The PDK used here is ASAP7 with modified .lib files: the timing, capacitance and power values were changed, while the .lef, .gds and wire RC files are unchanged. All results below are for the modified .lib, and differ from what the original PDK gives.

[src/rtl/frame_packer_eval_pkg.sv]
// Shared constants and state encoding for the frame packer.
// FRAME_PACKER_PINGPONG_EN selects two frame buffers instead of one.
package frame_packer_eval_pkg;

  localparam int P     = 22;
  localparam int PD    = 12;
  localparam int W     = 3 + P;
  localparam int N     = 6;
  localparam int FW    = N * W;
  localparam int IDX_W = 3;
  localparam int CNT_W = 16;

  localparam logic [IDX_W-1:0] LAST_IDX = 3'(N - 1);

`ifdef FRAME_PACKER_PINGPONG_EN
  localparam int NBUF = 2;
`else
  localparam int NBUF = 1;
`endif

  typedef enum logic [1:0] {
    ST_FILL    = 2'd0,
    ST_PRESENT = 2'd1,
    ST_WAIT    = 2'd2
  } state_e;

endpackage

[src/rtl/frame_buf_eval.sv]
// One frame store: N words of real+imag, indexed write, packed read.
// Zero flags look at the frame as it will be after this cycle's write.
module frame_buf_eval
  import frame_packer_eval_pkg::*;
(
  input  logic             clk_i,
  input  logic             rst_n_i,
  input  logic             wr_en_i,
  input  logic [IDX_W-1:0] wr_idx_i,
  input  logic [W-1:0]     wr_real_i,
  input  logic [W-1:0]     wr_imag_i,
  output logic [FW-1:0]    rd_real_o,
  output logic [FW-1:0]    rd_imag_o,
  output logic             nxt_real_zero_o,
  output logic             nxt_imag_zero_o
);

  logic [FW-1:0] nxt_real;
  logic [FW-1:0] nxt_imag;

  for (genvar gi = 0; gi < N; gi++) begin : g_word
    logic [W-1:0] real_q, real_d;
    logic [W-1:0] imag_q, imag_d;

    always_comb begin
      real_d = real_q;
      imag_d = imag_q;
      if (wr_en_i && (wr_idx_i == 3'(gi))) begin
        real_d = wr_real_i;
        imag_d = wr_imag_i;
      end
    end

    always_ff @(posedge clk_i or negedge rst_n_i) begin
      if (!rst_n_i) begin
        real_q <= '0;
        imag_q <= '0;
      end else begin
        real_q <= real_d;
        imag_q <= imag_d;
      end
    end

    assign rd_real_o[gi*W +: W] = real_q;
    assign rd_imag_o[gi*W +: W] = imag_q;
    assign nxt_real[gi*W +: W]  = real_d;
    assign nxt_imag[gi*W +: W]  = imag_d;
  end

  // Lets the caller judge a frame on the same cycle its last word arrives.
  assign nxt_real_zero_o = (nxt_real == '0);
  assign nxt_imag_zero_o = (nxt_imag == '0);

endmodule

[src/rtl/frame_packer_eval.sv]
// Packs N complex samples into one frame and hands it to the evaluation controller.
// Define FRAME_PACKER_PINGPONG_EN for double buffering with zero-bubble handoff.
module frame_packer_eval
  import frame_packer_eval_pkg::*;
(
  input  logic             clk_i,
  input  logic             rst_n_i,
  input  logic [W-1:0]     sample_real_i,
  input  logic [W-1:0]     sample_imag_i,
  input  logic             sample_valid_i,
  output logic             sample_ready_o,
  output logic [FW-1:0]    cur_data_real_o,
  output logic [FW-1:0]    cur_data_imag_o,
  input  logic             eval_busy_i,
  input  logic             eval_done_i,
  output logic             zero_frame_o,
  output logic [CNT_W-1:0] frame_cnt_o
);

  state_e             state_q, state_d;
  logic [IDX_W-1:0]   idx_q, idx_d;
  logic [1:0]         full_q, full_d;
  logic               fill_sel_q, fill_sel_d;
  logic               pres_sel_q, pres_sel_d;
  logic [CNT_W-1:0]   frame_cnt_q, frame_cnt_d;
  logic               zero_frame_q, zero_frame_d;

  logic [FW-1:0]      rd_real [2];
  logic [FW-1:0]      rd_imag [2];
  logic [1:0]         real_zero;
  logic [1:0]         imag_zero;

  logic               xfer;
  logic               frame_last;
  logic               frame_is_zero;
  logic               frame_good;

  for (genvar gi = 0; gi < 2; gi++) begin : g_buf
    if (gi < NBUF) begin : g_inst
      frame_buf_eval u_buf (
        .clk_i           (clk_i),
        .rst_n_i         (rst_n_i),
        .wr_en_i         (xfer && (fill_sel_q == 1'(gi))),
        .wr_idx_i        (idx_q),
        .wr_real_i       (sample_real_i),
        .wr_imag_i       (sample_imag_i),
        .rd_real_o       (rd_real[gi]),
        .rd_imag_o       (rd_imag[gi]),
        .nxt_real_zero_o (real_zero[gi]),
        .nxt_imag_zero_o (imag_zero[gi])
      );
    end else begin : g_none
      assign rd_real[gi]   = '0;
      assign rd_imag[gi]   = '0;
      assign real_zero[gi] = 1'b1;
      assign imag_zero[gi] = 1'b1;
    end
  end

  assign sample_ready_o = ~full_q[fill_sel_q];
  assign xfer           = sample_valid_i & sample_ready_o;
  assign frame_last     = xfer && (idx_q == LAST_IDX);
  assign frame_is_zero  = real_zero[fill_sel_q] | imag_zero[fill_sel_q];
  assign frame_good     = frame_last & ~frame_is_zero;

  always_comb begin
    state_d      = state_q;
    idx_d        = idx_q;
    full_d       = full_q;
    fill_sel_d   = fill_sel_q;
    pres_sel_d   = pres_sel_q;
    frame_cnt_d  = frame_cnt_q;
    zero_frame_d = 1'b0;

    if (xfer) begin
      idx_d = frame_last ? '0 : idx_q + 3'd1;
    end
    if (frame_last && frame_is_zero) begin
      zero_frame_d = 1'b1;
    end
    if (frame_good) begin
      full_d[fill_sel_q] = 1'b1;
`ifdef FRAME_PACKER_PINGPONG_EN
      fill_sel_d = ~fill_sel_q;
`endif
    end

    case (state_q)
      ST_FILL: begin
        if (frame_good) state_d = ST_PRESENT;
      end
      ST_PRESENT: begin
        if (eval_busy_i) begin
          state_d     = ST_WAIT;
          frame_cnt_d = frame_cnt_q + 16'd1;
        end
      end
      ST_WAIT: begin
        // Busy dominates done so a lingering done level cannot skip a frame.
        if (eval_done_i && !eval_busy_i) begin
          full_d[pres_sel_q] = 1'b0;
          state_d            = ST_FILL;
`ifdef FRAME_PACKER_PINGPONG_EN
          pres_sel_d = ~pres_sel_q;
          if (full_q[~pres_sel_q] || frame_good) state_d = ST_PRESENT;
`endif
        end
      end
      default: state_d = ST_FILL;
    endcase
  end

  always_ff @(posedge clk_i or negedge rst_n_i) begin
    if (!rst_n_i) begin
      state_q      <= ST_FILL;
      idx_q        <= '0;
      full_q       <= '0;
      fill_sel_q   <= 1'b0;
      pres_sel_q   <= 1'b0;
      frame_cnt_q  <= '0;
      zero_frame_q <= 1'b0;
    end else begin
      state_q      <= state_d;
      idx_q        <= idx_d;
      full_q       <= full_d;
      fill_sel_q   <= fill_sel_d;
      pres_sel_q   <= pres_sel_d;
      frame_cnt_q  <= frame_cnt_d;
      zero_frame_q <= zero_frame_d;
    end
  end

  assign cur_data_real_o = (state_q == ST_PRESENT) ? rd_real[pres_sel_q] : '0;
  assign cur_data_imag_o = (state_q == ST_PRESENT) ? rd_imag[pres_sel_q] : '0;
  assign zero_frame_o    = zero_frame_q;
  assign frame_cnt_o     = frame_cnt_q;

endmodule

[config.mk]
export PLATFORM = asap7
export DESIGN_NAME = frame_packer_eval
export DESIGN_NICKNAME = d
export VERILOG_FILES = /design/src/rtl/frame_packer_eval_pkg.sv /design/src/rtl/frame_buf_eval.sv /design/src/rtl/frame_packer_eval.sv
export SDC_FILE = /design/constraint.sdc
export NUM_CORES = 1
export LEC_CHECK = 0
export BUFFER_PORTS_ARGS = -buffer_cell BUFx4_ASAP7_75t_R
export CAP_MARGIN = 25
export CORE_ASPECT_RATIO = 0.75
export CORE_MARGIN = 1
export CORE_UTILIZATION = 35
export CORNER = TC
export CTS_CLUSTER_DIAMETER = 50
export DETAILED_ROUTE_END_ITERATION = 10
export PLACE_DENSITY = 0.55
export SKIP_LAST_GASP = 1
export SLEW_MARGIN = 25
export SYNTH_ARGS = -nofsm -noshare
export SYNTH_HDL_FRONTEND = slang
export SYNTH_SLANG_ARGS = --single-unit
export TC_NLDM_LIB_FILES = /design/modified/asap7sc7p5t_AO_RVT_TT_nldm_211120.lib /design/modified/asap7sc7p5t_INVBUF_RVT_TT_nldm_220122.lib /design/modified/asap7sc7p5t_OA_RVT_TT_nldm_211120.lib /design/modified/asap7sc7p5t_SIMPLE_RVT_TT_nldm_211120.lib /design/modified/asap7sc7p5t_SEQ_RVT_TT_nldm_220123.lib
[constraint.sdc]
# times in ps, capacitances in fF
create_clock -name clk_i -period 320 [get_ports clk_i]
set_clock_uncertainty 15 [all_clocks]
set_input_delay 48 -clock clk_i [delete_from_list [all_inputs] [get_ports clk_i]]
set_output_delay 48 -clock clk_i [all_outputs]
set_load 5 [all_outputs]
[asap7_excerpts/config.mk]
# From asap7/config.mk (excerpt)
# The design's config.mk overrides what is set with ?=.
export DONT_USE_CELLS          = *x1p*_ASAP7* *xp*_ASAP7*
export DONT_USE_CELLS          += SDF* ICG*
export IO_PLACER_H             ?= M4
export IO_PLACER_V             ?= M5
export PLACE_DENSITY ?= 0.60
export MIN_ROUTING_LAYER       ?= M2
export MIN_CLK_ROUTING_LAYER   ?= M4
export MAX_ROUTING_LAYER       ?= M7
[asap7_excerpts/tech.lef]
# From asap7/lef/asap7_tech_1x_201209.lef (excerpt)
LAYER M1
  TYPE ROUTING ;
  DIRECTION VERTICAL ;
  PITCH 0.036 ;
  WIDTH 0.018 ;
END M1
LAYER M2
  TYPE ROUTING ;
  DIRECTION HORIZONTAL ;
  WIDTH 0.018 ;
  PITCH 0.045 0.036 ;
END M2
LAYER M3
  TYPE ROUTING ;
  DIRECTION VERTICAL ;
  PITCH 0.036 ;
  WIDTH 0.018 ;
END M3
LAYER M4
  TYPE ROUTING ;
  DIRECTION HORIZONTAL ;
  PITCH 0.048 ;
  WIDTH 0.024 ;
END M4
LAYER M5
  TYPE ROUTING ;
  DIRECTION VERTICAL ;
  PITCH 0.048 ;
  WIDTH 0.024 ;
END M5
LAYER M6
  TYPE ROUTING ;
  DIRECTION HORIZONTAL ;
  PITCH 0.064 ;
  WIDTH 0.032 ;
END M6
LAYER M7
  TYPE ROUTING ;
  DIRECTION VERTICAL ;
  PITCH 0.064 ;
  WIDTH 0.032 ;
  TYPE ROUTING ;
  DIRECTION VERTICAL ;
END M7
# From asap7/lef/asap7sc7p5t_28_R_1x_220121a.lef (excerpt)
SITE asap7sc7p5t
  CLASS CORE ;
  SIZE 0.054 BY 0.270 ;
END asap7sc7p5t
[asap7_excerpts/setRC.tcl]
# From asap7/setRC.tcl (excerpt)
# Resistance in kohm and capacitance in fF, per um of wire. Final timing uses extracted values instead.
set_layer_rc -layer M2 -resistance 4.62311E-02 -capacitance 1.84542E-01
set_layer_rc -layer M3 -resistance 3.63251E-02 -capacitance 1.53955E-01
set_layer_rc -layer M4 -resistance 2.03083E-02 -capacitance 1.89434E-01
set_layer_rc -layer M5 -resistance 1.93005E-02 -capacitance 1.71593E-01
set_layer_rc -layer M6 -resistance 1.18619E-02 -capacitance 1.76146E-01
set_layer_rc -layer M7 -resistance 1.25311E-02 -capacitance 1.47030E-01
set_wire_rc -signal -resistance 3.23151E-02 -capacitance 1.73323E-01
set_wire_rc -clock -resistance 5.13971E-02 -capacitance 1.44549E-01
[asap7_excerpts/modified/cells.lib]
/* Modified .lib (not the original ASAP7 values) */
/* An excerpt, not the whole library; the values are the modified ones that the flow read. It holds,
   for a selection of cell families, the type with the most total area after synthesis. It also
   covers part of the worst setup path after layout. Delay tables are given for some arcs of that
   path, cut to the rows and columns near its slews and loads. Further tables are examples, with
   their first few index points only. Units and nominal conditions, the same in each file, are given
   once. Other cells, attributes and tables are omitted. */
/* /design/modified/asap7sc7p5t_AO_RVT_TT_nldm_211120.lib (modified) */
library (asap7sc7p5t_AO_RVT_TT_nldm_211120) {
  delay_model : table_lookup;
  capacitive_load_unit (1,ff);
  leakage_power_unit : "1pW";
  time_unit : "1ps";
  voltage_unit : "1V";
  input_threshold_pct_fall : 50;
  input_threshold_pct_rise : 50;
  nom_voltage : 0.7;
  output_threshold_pct_fall : 50;
  output_threshold_pct_rise : 50;
  slew_lower_threshold_pct_fall : 10;
  slew_lower_threshold_pct_rise : 10;
  slew_upper_threshold_pct_fall : 90;
  slew_upper_threshold_pct_rise : 90;
  lu_table_template (delay_template_7x7_x1) {
    variable_1 : input_net_transition;
    variable_2 : total_output_net_capacitance;
  }
  cell (AO31x2_ASAP7_75t_R) {
    area : 0.23328;
    leakage_power () {
      value : 262.324;
    }
    pin (Y) {
      direction : output;
      function : "(A1 * A2 * A3) + (B)";
      timing () {
        related_pin : "A1";
        timing_sense : positive_unate;
        timing_type : combinational;
        cell_rise (delay_template_7x7_x1) {
          index_1 ("5, 10");
          index_2 ("1.44, 2.88, 5.76");
          values ( \
            "14.1972, 16.7304, 21.1195", \
            "15.1265, 17.6545, 22.0434" \
          );
        }
      }
    }
    pin (A1) {
      direction : input;
      capacitance : 0.874972;
    }
    pin (A2) {
      direction : input;
      capacitance : 0.814443;
    }
    pin (A3) {
      direction : input;
      capacitance : 0.806314;
    }
    pin (B) {
      direction : input;
      capacitance : 0.720302;
    }
  }
}
/* /design/modified/asap7sc7p5t_INVBUF_RVT_TT_nldm_220122.lib (modified) */
library (asap7sc7p5t_INVBUF_RVT_TT_nldm_211120) {
  lu_table_template (delay_template_7x7_x1) {
    variable_1 : input_net_transition;
    variable_2 : total_output_net_capacitance;
  }
  power_lut_template (power_template_7x7_x1) {
    variable_1 : input_transition_time;
    variable_2 : total_output_net_capacitance;
  }
  cell (BUFx10_ASAP7_75t_R) {
    area : 0.20412;
    pin (Y) {
      direction : output;
      function : "A";
      timing () {
        related_pin : "A";
        timing_sense : positive_unate;
        timing_type : combinational;
        cell_fall (delay_template_7x7_x1) {
          index_1 ("10, 20, 40, 80");
          index_2 ("46.08, 92.16");
          values ( \
            "35.8575, 50.0917", \
            "39.1586, 53.4034", \
            "45.4442, 59.7163", \
            "55.6627, 69.9476" \
          );
        }
      }
    }
    pin (A) {
      direction : input;
      capacitance : 1.0259;
    }
  }
  cell (BUFx2_ASAP7_75t_R) {
    area : 0.0729;
    leakage_power () {
      value : 304.23;
    }
    pin (Y) {
      direction : output;
      function : "A";
      internal_power () {
        related_pin : "A";
        rise_power (power_template_7x7_x1) {
          index_1 ("5, 10");
          index_2 ("1.44, 2.88, 5.76");
          values ( \
            "0.144248, 0.151146, 0.157375", \
            "0.141223, 0.147548, 0.154602" \
          );
        }
      }
    }
    pin (A) {
      direction : input;
      capacitance : 0.454137;
    }
  }
  cell (BUFx4_ASAP7_75t_R) {
    area : 0.10206;
    pin (Y) {
      direction : output;
      function : "A";
      timing () {
        related_pin : "A";
        timing_sense : positive_unate;
        timing_type : combinational;
        cell_fall (delay_template_7x7_x1) {
          index_1 ("10, 20");
          index_2 ("2.88, 5.76, 11.52");
          values ( \
            "25.1047, 28.3674, 33.7128", \
            "28.3253, 31.5992, 36.9472" \
          );
        }
      }
    }
    pin (A) {
      direction : input;
      capacitance : 0.457938;
    }
  }
  cell (INVx1_ASAP7_75t_R) {
    area : 0.04374;
    leakage_power () {
      value : 62.4137;
    }
    pin (Y) {
      direction : output;
      function : "!A";
      timing () {
        related_pin : "A";
        timing_sense : negative_unate;
        timing_type : combinational;
        cell_rise (delay_template_7x7_x1) {
          index_1 ("5, 10, 20");
          index_2 ("0.72, 1.44");
          values ( \
            "4.69686, 6.69205", \
            "5.91556, 7.89881", \
            "7.88338, 10.3826" \
          );
        }
      }
    }
    pin (A) {
      direction : input;
      capacitance : 0.632327;
    }
  }
}
/* /design/modified/asap7sc7p5t_OA_RVT_TT_nldm_211120.lib (modified) */
library (asap7sc7p5t_OA_RVT_TT_nldm_211120) {
  lu_table_template (delay_template_7x7_x1) {
    variable_1 : input_net_transition;
    variable_2 : total_output_net_capacitance;
  }
  power_lut_template (power_template_7x7_x1) {
    variable_1 : input_transition_time;
    variable_2 : total_output_net_capacitance;
  }
  cell (OA21x2_ASAP7_75t_R) {
    area : 0.10206;
    leakage_power () {
      value : 264.955;
    }
    pin (Y) {
      direction : output;
      function : "(A1 * B) + (A2 * B)";
      timing () {
        related_pin : "A1";
        timing_sense : positive_unate;
        timing_type : combinational;
        cell_rise (delay_template_7x7_x1) {
          index_1 ("5, 10");
          index_2 ("1.44, 2.88, 5.76");
          values ( \
            "13.0416, 15.3219, 19.2796", \
            "13.982, 16.2607, 20.2135" \
          );
        }
      }
      internal_power () {
        related_pin : "B";
        when : "(!A1 * A2)";
        rise_power (power_template_7x7_x1) {
          index_1 ("5, 10");
          index_2 ("1.44, 2.88");
          values ( \
            "0.156185, 0.163733", \
            "0.152855, 0.160175" \
          );
        }
      }
    }
    pin (A1) {
      direction : input;
      capacitance : 0.42156;
    }
    pin (A2) {
      direction : input;
      capacitance : 0.444517;
    }
    pin (B) {
      direction : input;
      capacitance : 0.435217;
    }
  }
}
/* /design/modified/asap7sc7p5t_SIMPLE_RVT_TT_nldm_211120.lib (modified) */
library (asap7sc7p5t_SIMPLE_RVT_TT_nldm_211120) {
  lu_table_template (delay_template_7x7_x1) {
    variable_1 : input_net_transition;
    variable_2 : total_output_net_capacitance;
  }
  cell (AND3x1_ASAP7_75t_R) {
    area : 0.08748;
    leakage_power () {
      value : 204.543;
    }
    pin (Y) {
      direction : output;
      function : "(A * B * C)";
    }
    pin (A) {
      direction : input;
      capacitance : 0.536677;
    }
    pin (B) {
      direction : input;
      capacitance : 0.503244;
    }
    pin (C) {
      direction : input;
      capacitance : 0.502584;
    }
  }
  cell (AND3x4_ASAP7_75t_R) {
    area : 0.20412;
    pin (Y) {
      direction : output;
      function : "(A * B * C)";
      timing () {
        related_pin : "A";
        timing_sense : positive_unate;
        timing_type : combinational;
        cell_fall (delay_template_7x7_x1) {
          index_1 ("160, 320");
          index_2 ("2.88, 5.76, 11.52");
          values ( \
            "44.2048, 47.2683, 51.868", \
            "59.4631, 62.8726, 68.002" \
          );
        }
      }
    }
    pin (A) {
      direction : input;
      capacitance : 0.905369;
    }
    pin (B) {
      direction : input;
      capacitance : 0.867087;
    }
    pin (C) {
      direction : input;
      capacitance : 0.89616;
    }
  }
  cell (NAND2x1_ASAP7_75t_R) {
    area : 0.08748;
    leakage_power () {
      value : 203.455;
    }
    pin (Y) {
      direction : output;
      function : "(!A) + (!B)";
      timing () {
        related_pin : "A";
        timing_sense : negative_unate;
        timing_type : combinational;
        cell_rise (delay_template_7x7_x1) {
          index_1 ("5, 10");
          index_2 ("0.72, 1.44, 2.88");
          values ( \
            "7.99037, 10.2728, 14.7246", \
            "9.31123, 11.6686, 16.1055" \
          );
        }
      }
    }
    pin (A) {
      direction : input;
      capacitance : 0.732735;
    }
    pin (B) {
      direction : input;
      capacitance : 0.732845;
    }
  }
  cell (NOR2x1_ASAP7_75t_R) {
    area : 0.08748;
    leakage_power () {
      value : 192.027;
    }
    pin (Y) {
      direction : output;
      function : "(!A * !B)";
      timing () {
        related_pin : "A";
        timing_sense : negative_unate;
        timing_type : combinational;
        cell_rise (delay_template_7x7_x1) {
          index_1 ("5, 10, 20");
          index_2 ("0.72, 1.44");
          values ( \
            "8.16661, 10.6354", \
            "9.48967, 11.9779", \
            "11.5903, 14.3591" \
          );
        }
      }
    }
    pin (A) {
      direction : input;
      capacitance : 0.831129;
    }
    pin (B) {
      direction : input;
      capacitance : 0.844259;
    }
  }
  cell (OR4x1_ASAP7_75t_R) {
    area : 0.10206;
    leakage_power () {
      value : 109.257;
    }
    pin (Y) {
      direction : output;
      function : "(A) + (B) + (C) + (D)";
      timing () {
        related_pin : "A";
        timing_sense : positive_unate;
        timing_type : combinational;
        cell_rise (delay_template_7x7_x1) {
          index_1 ("5, 10, 20");
          index_2 ("0.72, 1.44, 2.88");
          values ( \
            "8.50279, 10.4342, 14.1027", \
            "9.57058, 11.4928, 15.1647", \
            "11.407, 13.3304, 17.007" \
          );
        }
      }
    }
    pin (A) {
      direction : input;
      capacitance : 0.429246;
    }
    pin (B) {
      direction : input;
      capacitance : 0.397336;
    }
    pin (C) {
      direction : input;
      capacitance : 0.394399;
    }
    pin (D) {
      direction : input;
      capacitance : 0.408407;
    }
  }
  cell (TIEHIx1_ASAP7_75t_R) {
    area : 0.04374;
    leakage_power () {
      value : 1.98164;
    }
    pin (H) {
      direction : output;
      function : "1";
    }
  }
  cell (XNOR2x2_ASAP7_75t_R) {
    area : 0.16038;
    leakage_power () {
      value : 321.69;
    }
    pin (Y) {
      direction : output;
      function : "(A * B) + (!A * !B)";
      timing () {
        related_pin : "A";
        timing_sense : positive_unate;
        timing_type : combinational;
        when : "B";
        cell_rise (delay_template_7x7_x1) {
          index_1 ("5, 10");
          index_2 ("1.44, 2.88");
          values ( \
            "18.769, 21.9366", \
            "19.7586, 22.9258" \
          );
        }
      }
    }
    pin (A) {
      direction : input;
      capacitance : 0.894843;
    }
    pin (B) {
      direction : input;
      capacitance : 0.86512;
    }
  }
}
/* /design/modified/asap7sc7p5t_SEQ_RVT_TT_nldm_220123.lib (modified) */
library (asap7sc7p5t_SEQ_RVT_TT_nldm_220123) {
  lu_table_template (delay_template_7x7) {
    variable_1 : input_net_transition;
    variable_2 : total_output_net_capacitance;
  }
  power_lut_template (passive_power_template_7x1) {
    variable_1 : input_transition_time;
  }
  cell (DFFASRHQNx1_ASAP7_75t_R) {
    area : 0.37908;
    leakage_power () {
      value : 481.887;
    }
    pin (QN) {
      direction : output;
      function : "IQN";
      timing () {
        related_pin : "CLK";
        timing_sense : non_unate;
        timing_type : rising_edge;
        cell_fall (delay_template_7x7) {
          index_1 ("5, 10, 20");
          index_2 ("1.44, 2.88, 5.76");
          values ( \
            "37.2051, 43.0183, 51.613", \
            "38.3091, 44.1251, 52.7197", \
            "40.4588, 46.276, 54.8721" \
          );
        }
      }
    }
    pin (CLK) {
      direction : input;
      capacitance : 0.435125;
      internal_power () {
        when : "(!D * !RESETN * !SETN * !QN)";
        rise_power (passive_power_template_7x1) {
          index_1 ("5, 10, 20");
          values ( \
            "0.277695, 0.274672, 0.269597" \
          );
        }
      }
    }
    pin (D) {
      direction : input;
      capacitance : 0.527978;
    }
    pin (RESETN) {
      direction : input;
      capacitance : 0.695403;
    }
    pin (SETN) {
      direction : input;
      capacitance : 1.01468;
    }
    ff (IQN,IQNN) {
      clear : "!SETN";
      clocked_on : "CLK";
      next_state : "!D";
      preset : "!RESETN";
    }
  }
}
The following results are with the modified .lib, not the original.
# Cells and area after synthesis, for the excerpt's cell types
# synth_cells_by_type
lib_cell	n	total_area_um2
DFFASRHQNx1	323	122.443
OA21x2	295	30.108
BUFx2	385	28.066
NAND2x1	225	19.683
OR4x1	172	17.554
NOR2x1	194	16.971
AND3x1	124	10.848
INVx1	162	7.086
AO31x2	27	6.299
XNOR2x2	14	2.245
AND3x4	1	0.204
TIEHIx1	1	0.044
other types (26)	342	36.406
total	2265	297.957

# Worst setup path after layout, arc by arc
# With extracted wires. A load is pins plus wire; the timer also models wire resistance, so a delay can differ from the table's value at that load.
# layout_path_start
kind	reg-to-output
launch_clk_at_ps	80.2
# layout_path_arcs
lib_cell	arc	edge_in_out	input_wire_delay_ps	input_transition_ps	load_fF	cell_delay_ps
DFFASRHQNx1	CLK -> QN	rise -> fall	0.0	13.3	2.74	44.1
BUFx10	A -> Y	fall -> fall	0.2	24.1	90.77	33.8
AND3x4	A -> Y	fall -> fall	65.9	210.8	1.72	47.7
BUFx4	A -> Y	fall -> fall	0.5	12.0	5.23	28.2
# layout_capture
t_arrival_ps	301.1
required_time_ps	257.0
slack_ps	-44.1

The following results are with the modified .lib, not the original.
==> impl_metrics.json <==
{
  "outcome": "finished with violations",
  "violations": "setup timing",
  "cp_data_arrival_time_ps": 301,
  "m4_length_um": 1780,
  "hold_path.class": "in -> reg",
  "die_x_um": 35.7,
  "criticalPathCategory": "reg -> out",
  "ff2ff_setup_slack_ps": 6,
  "drt_iter0_drc": 606,
  "setup_viol": 145,
  "dp_hpwl_um": 7570,
  "setup_ws_ps": -44.1,
  "worstRegToRegCells": 9,
  "instances_no_fill": 3032,
  "p_switching_mw": 2.70,
  "ys_seq_area_frac": 0.411,
  "dpl.cell_count": 2852,
  "synth_area_leader_cell": "DFFASRHQNx1",
  "final_nets": 2840,
  "switching_share": 0.399,
  "portBuffers": 372,
  "remaining_drc_errors": 0,
  "grt_usage": 0.126,
  "use_m4": 0.0618,
  "rsz0062_at_grt": "yes",
  "synth.most_common_cell": "BUFx2",
  "antenna_cells": 0,
  "synth.avg_cell_area_um2": 0.132,
  "whs_endpoint": "g_buf[0].g_inst.u_buf.g_word[4].imag_q[24]",
  "hold_viol": 0,
  "die_area_um2": 973,
  "intPower_mw": 4.06,
  "wl_m3_um": 4540,
  "dpl_cell_area_um2": 334,
  "max_cap_viol_count": 0,
  "worst_pin_slew_ps": 230,
  "path_clk_slew_ps": 13,
  "leakage_nw": 666,
  "drt_wl_total_um": 10800,
  "syn_to_final_growth_pct": 24.1,
  "stdcell_area_um2": 370,
  "clock-sinks": 323,
  "fmax_ghz": 2.75,
  "ys_types": 38,
  "critical_path.max_fanout": 120,
  "cts_buffer_depth": 3,
  "clockRootBuffer": "BUFx8",
  "grt_pass1_vias": 21000,
  "cp-end-kind": "primary output",
  "netlist_area_um2": 298,
  "ys_seq_elements": 323,
  "ys.warnings.count": 1,
  "dieHeight_um": 27.3,
  "peakVddDrop_v": 0.00507,
  "grt_busiest_layer": "M2",
  "use_m3": 0.219,
  "grt_max_degree": 121,
  "synth_area_leaders": "DFFASRHQNx1 (41%), OA21x2 (10%), BUFx2 (9.4%)",
  "tritoncts": "done",
  "vias": 25200,
  "place_congestion": 0.610,
  "path_cells": "BUFx10 -> AND3x4 -> BUFx4",
  "use_m2": 0.325,
  "crit_required_ps": 257,
  "wl_m2_um": 4160,
  "maxSlewHeadroom": 0.281,
  "first_pass_iters": 6,
  "synth_ff_type": "DFFASRHQNx1",
  "finalCritPeriodShare": 1.14,
  "grt_pass1_wl_um": 14600,
  "postRouteAntennaNets": 0,
  "period_minus_slack_ps": 364,
  "slew_violations": 0,
  "numCtsBuffers": 22,
  "worstHoldStart": "sample_imag_i[24]",
  "synthArstFlopShare": 1.00,
  "wl_per_cell_um": 3.56,
  "timing.hold.ws_ps": 5.23,
  "io_pins": 373,
  "grt_remaining_overflow": 0,
  "synth_commonest_cells": "BUFx2 (385), DFFASRHQNx1 (323), OA21x2 (295)",
  "r2r_start": "idx_q[2]",
  "dp_slack_ps": 5.40,
  "fp.coreArea_um2": 845,
  "htreeDepth": 1,
  "fp-row-count": 93,
  "drive_gt1_frac": 0.412,
  "synth_cells": 2265,
  "clkPwrFrac": 0.137,
  "insertion_delay_ps": 82,
  "viasPerCell": 8.32,
  "yosysTopAreaCellShare": 0.411,
  "start_util": 0.353,
  "cp_slowest_stage_delay_ps": 48,
  "slowest_stage": "AND3x4",
  "powerDensity_mw_per_mm2": 18300,
  "regToRegEndpoint": "zero_frame_o",
  "cp-start-kind": "flop",
  "final_core_util": 0.438,
  "comb_power_share": 0.481,
  "pwr-share-seq": 0.382,
  "hold_depth": 3
}
-- how the worst max path moves through the flow --
stage | slack, ps | start | endpoint | cells past startpoint
3_5_place_dp | 5 | sample_valid_i | zero_frame_o | 11
5_1_grt | -30 | state_q[1] | cur_data_imag_o[9] | 3
3_3_place_gp | 8 | sample_valid_i | zero_frame_o | 11
6_report | -44 | state_q[1] | cur_data_imag_o[9] | 3
2_1_floorplan | 5 | full_q[0] | state_q[0] | 11
4_1_cts | -11 | state_q[0] | cur_data_imag_o[11] | 6
-- cells in the final DEF (no fill, tap or decap), types with 6 or more instances in the layout --
master	Yosys	final
NOR2x1	194	113
TIEHIx1	1	323
BUFx4f	4	29
AND2x2	46	46
BUFx3	35	65
OR2x2	24	24
XNOR2x2	14	14
OR3x1	34	34
AO31x2	27	27
INVx1	162	160
OR5x1	75	75
NOR2x2	0	81
BUFx6f	7	143
AOI21x1	6	6
BUFx16f	0	23
BUFx4	0	237
BUFx12f	0	21
AND4x1	27	27
NAND2x1	225	224
OA21x2	295	295
AND3x1	124	120
INVx2	2	6
AO22x1	18	18
OR4x1	172	172
BUFx2	385	111
OAI21x1	17	17
AO21x1	21	21
DFFASRHQNx1	323	323
-- repair_timing --
item                                    CTS  global route
pin swaps                                 0             8
hold endpoints to repair                258             0
setup buffers                             1            18
hold buffers                            108             0
gates cloned                              3            12
endpoints found under the setup margin  278           266
resized for setup                        24           387
-- layout make-up --
cell class	count	area, um^2
well taps	233	6.79
repair buffers	605	68.8
tie cells	323	14.1
flip-flops and latches	323	122
fillers	4264	475
clock inverters	5	0.379
multi-input cells	1346	141
inverters	164	7.23
clock buffers	33	8.94
-- cell families (layout without fill, tap and decap cells) --
kind of cell / count (synthesis) / in the layout / share of synthesized area
AO/OA/AOI/OAI: 399 / 399 / 0.154
XOR/XNOR: 14 / 14 / 0.00754
buffers and inverters: 595 / 807 / 0.134
flip-flops: 323 / 323 / 0.411
other: 1 / 323 / 0.000147
AND/OR/NAND/NOR: 933 / 933 / 0.294
-- per-stage QoR --
step | setup TNS (ps) | power (mW)
2_1_floorplan | 0 | 5.21
3_3_place_gp | 0 | 5.49
3_5_place_dp | 0 | 5.51
4_1_cts | -1092 | 6.48
5_1_grt | -3123 | 6.93
6_report | -2047 | 6.76
-- sequential cells by signal, indices dropped and copies added (netlist names) --
name / flops
frame_cnt_o: 16
full_q: 1
idx_q: 3
g_buf.g_inst.u_buf.g_word.real_q: 150
state_q: 2
zero_frame_o: 1
g_buf.g_inst.u_buf.g_word.imag_q: 150
-- layer usage --
metal | share of wire | vias up
M7 | 0 | -
M6 | 0.00065 | 0
M5 | 0.029 | 4
M4 | 0.16 | 333
M3 | 0.42 | 2358
M2 | 0.39 | 14300
M1 | - | 8191
-- critical path, delay by kind of cell, from the launching register on --
kind,cells,cell delay (ps)
and+or+nand+nor,1,48
buffers and inverters,2,62
DFF,1,44
-- power by group through the flow --
stage | Clock [mW] | Sequential, mW | Combinational [mW]
final | 0.929 | 2.58 | 3.25
after global routing | 0.964 | 2.61 | 3.35
after CTS | 0.930 | 2.54 | 3.01
after detailed placement | 0 | 2.56 | 2.95
after global placement | 0 | 2.56 | 2.93
after floorplan | 0 | 2.47 | 2.75
No activity file was read; power rests on OpenSTA's default activity.
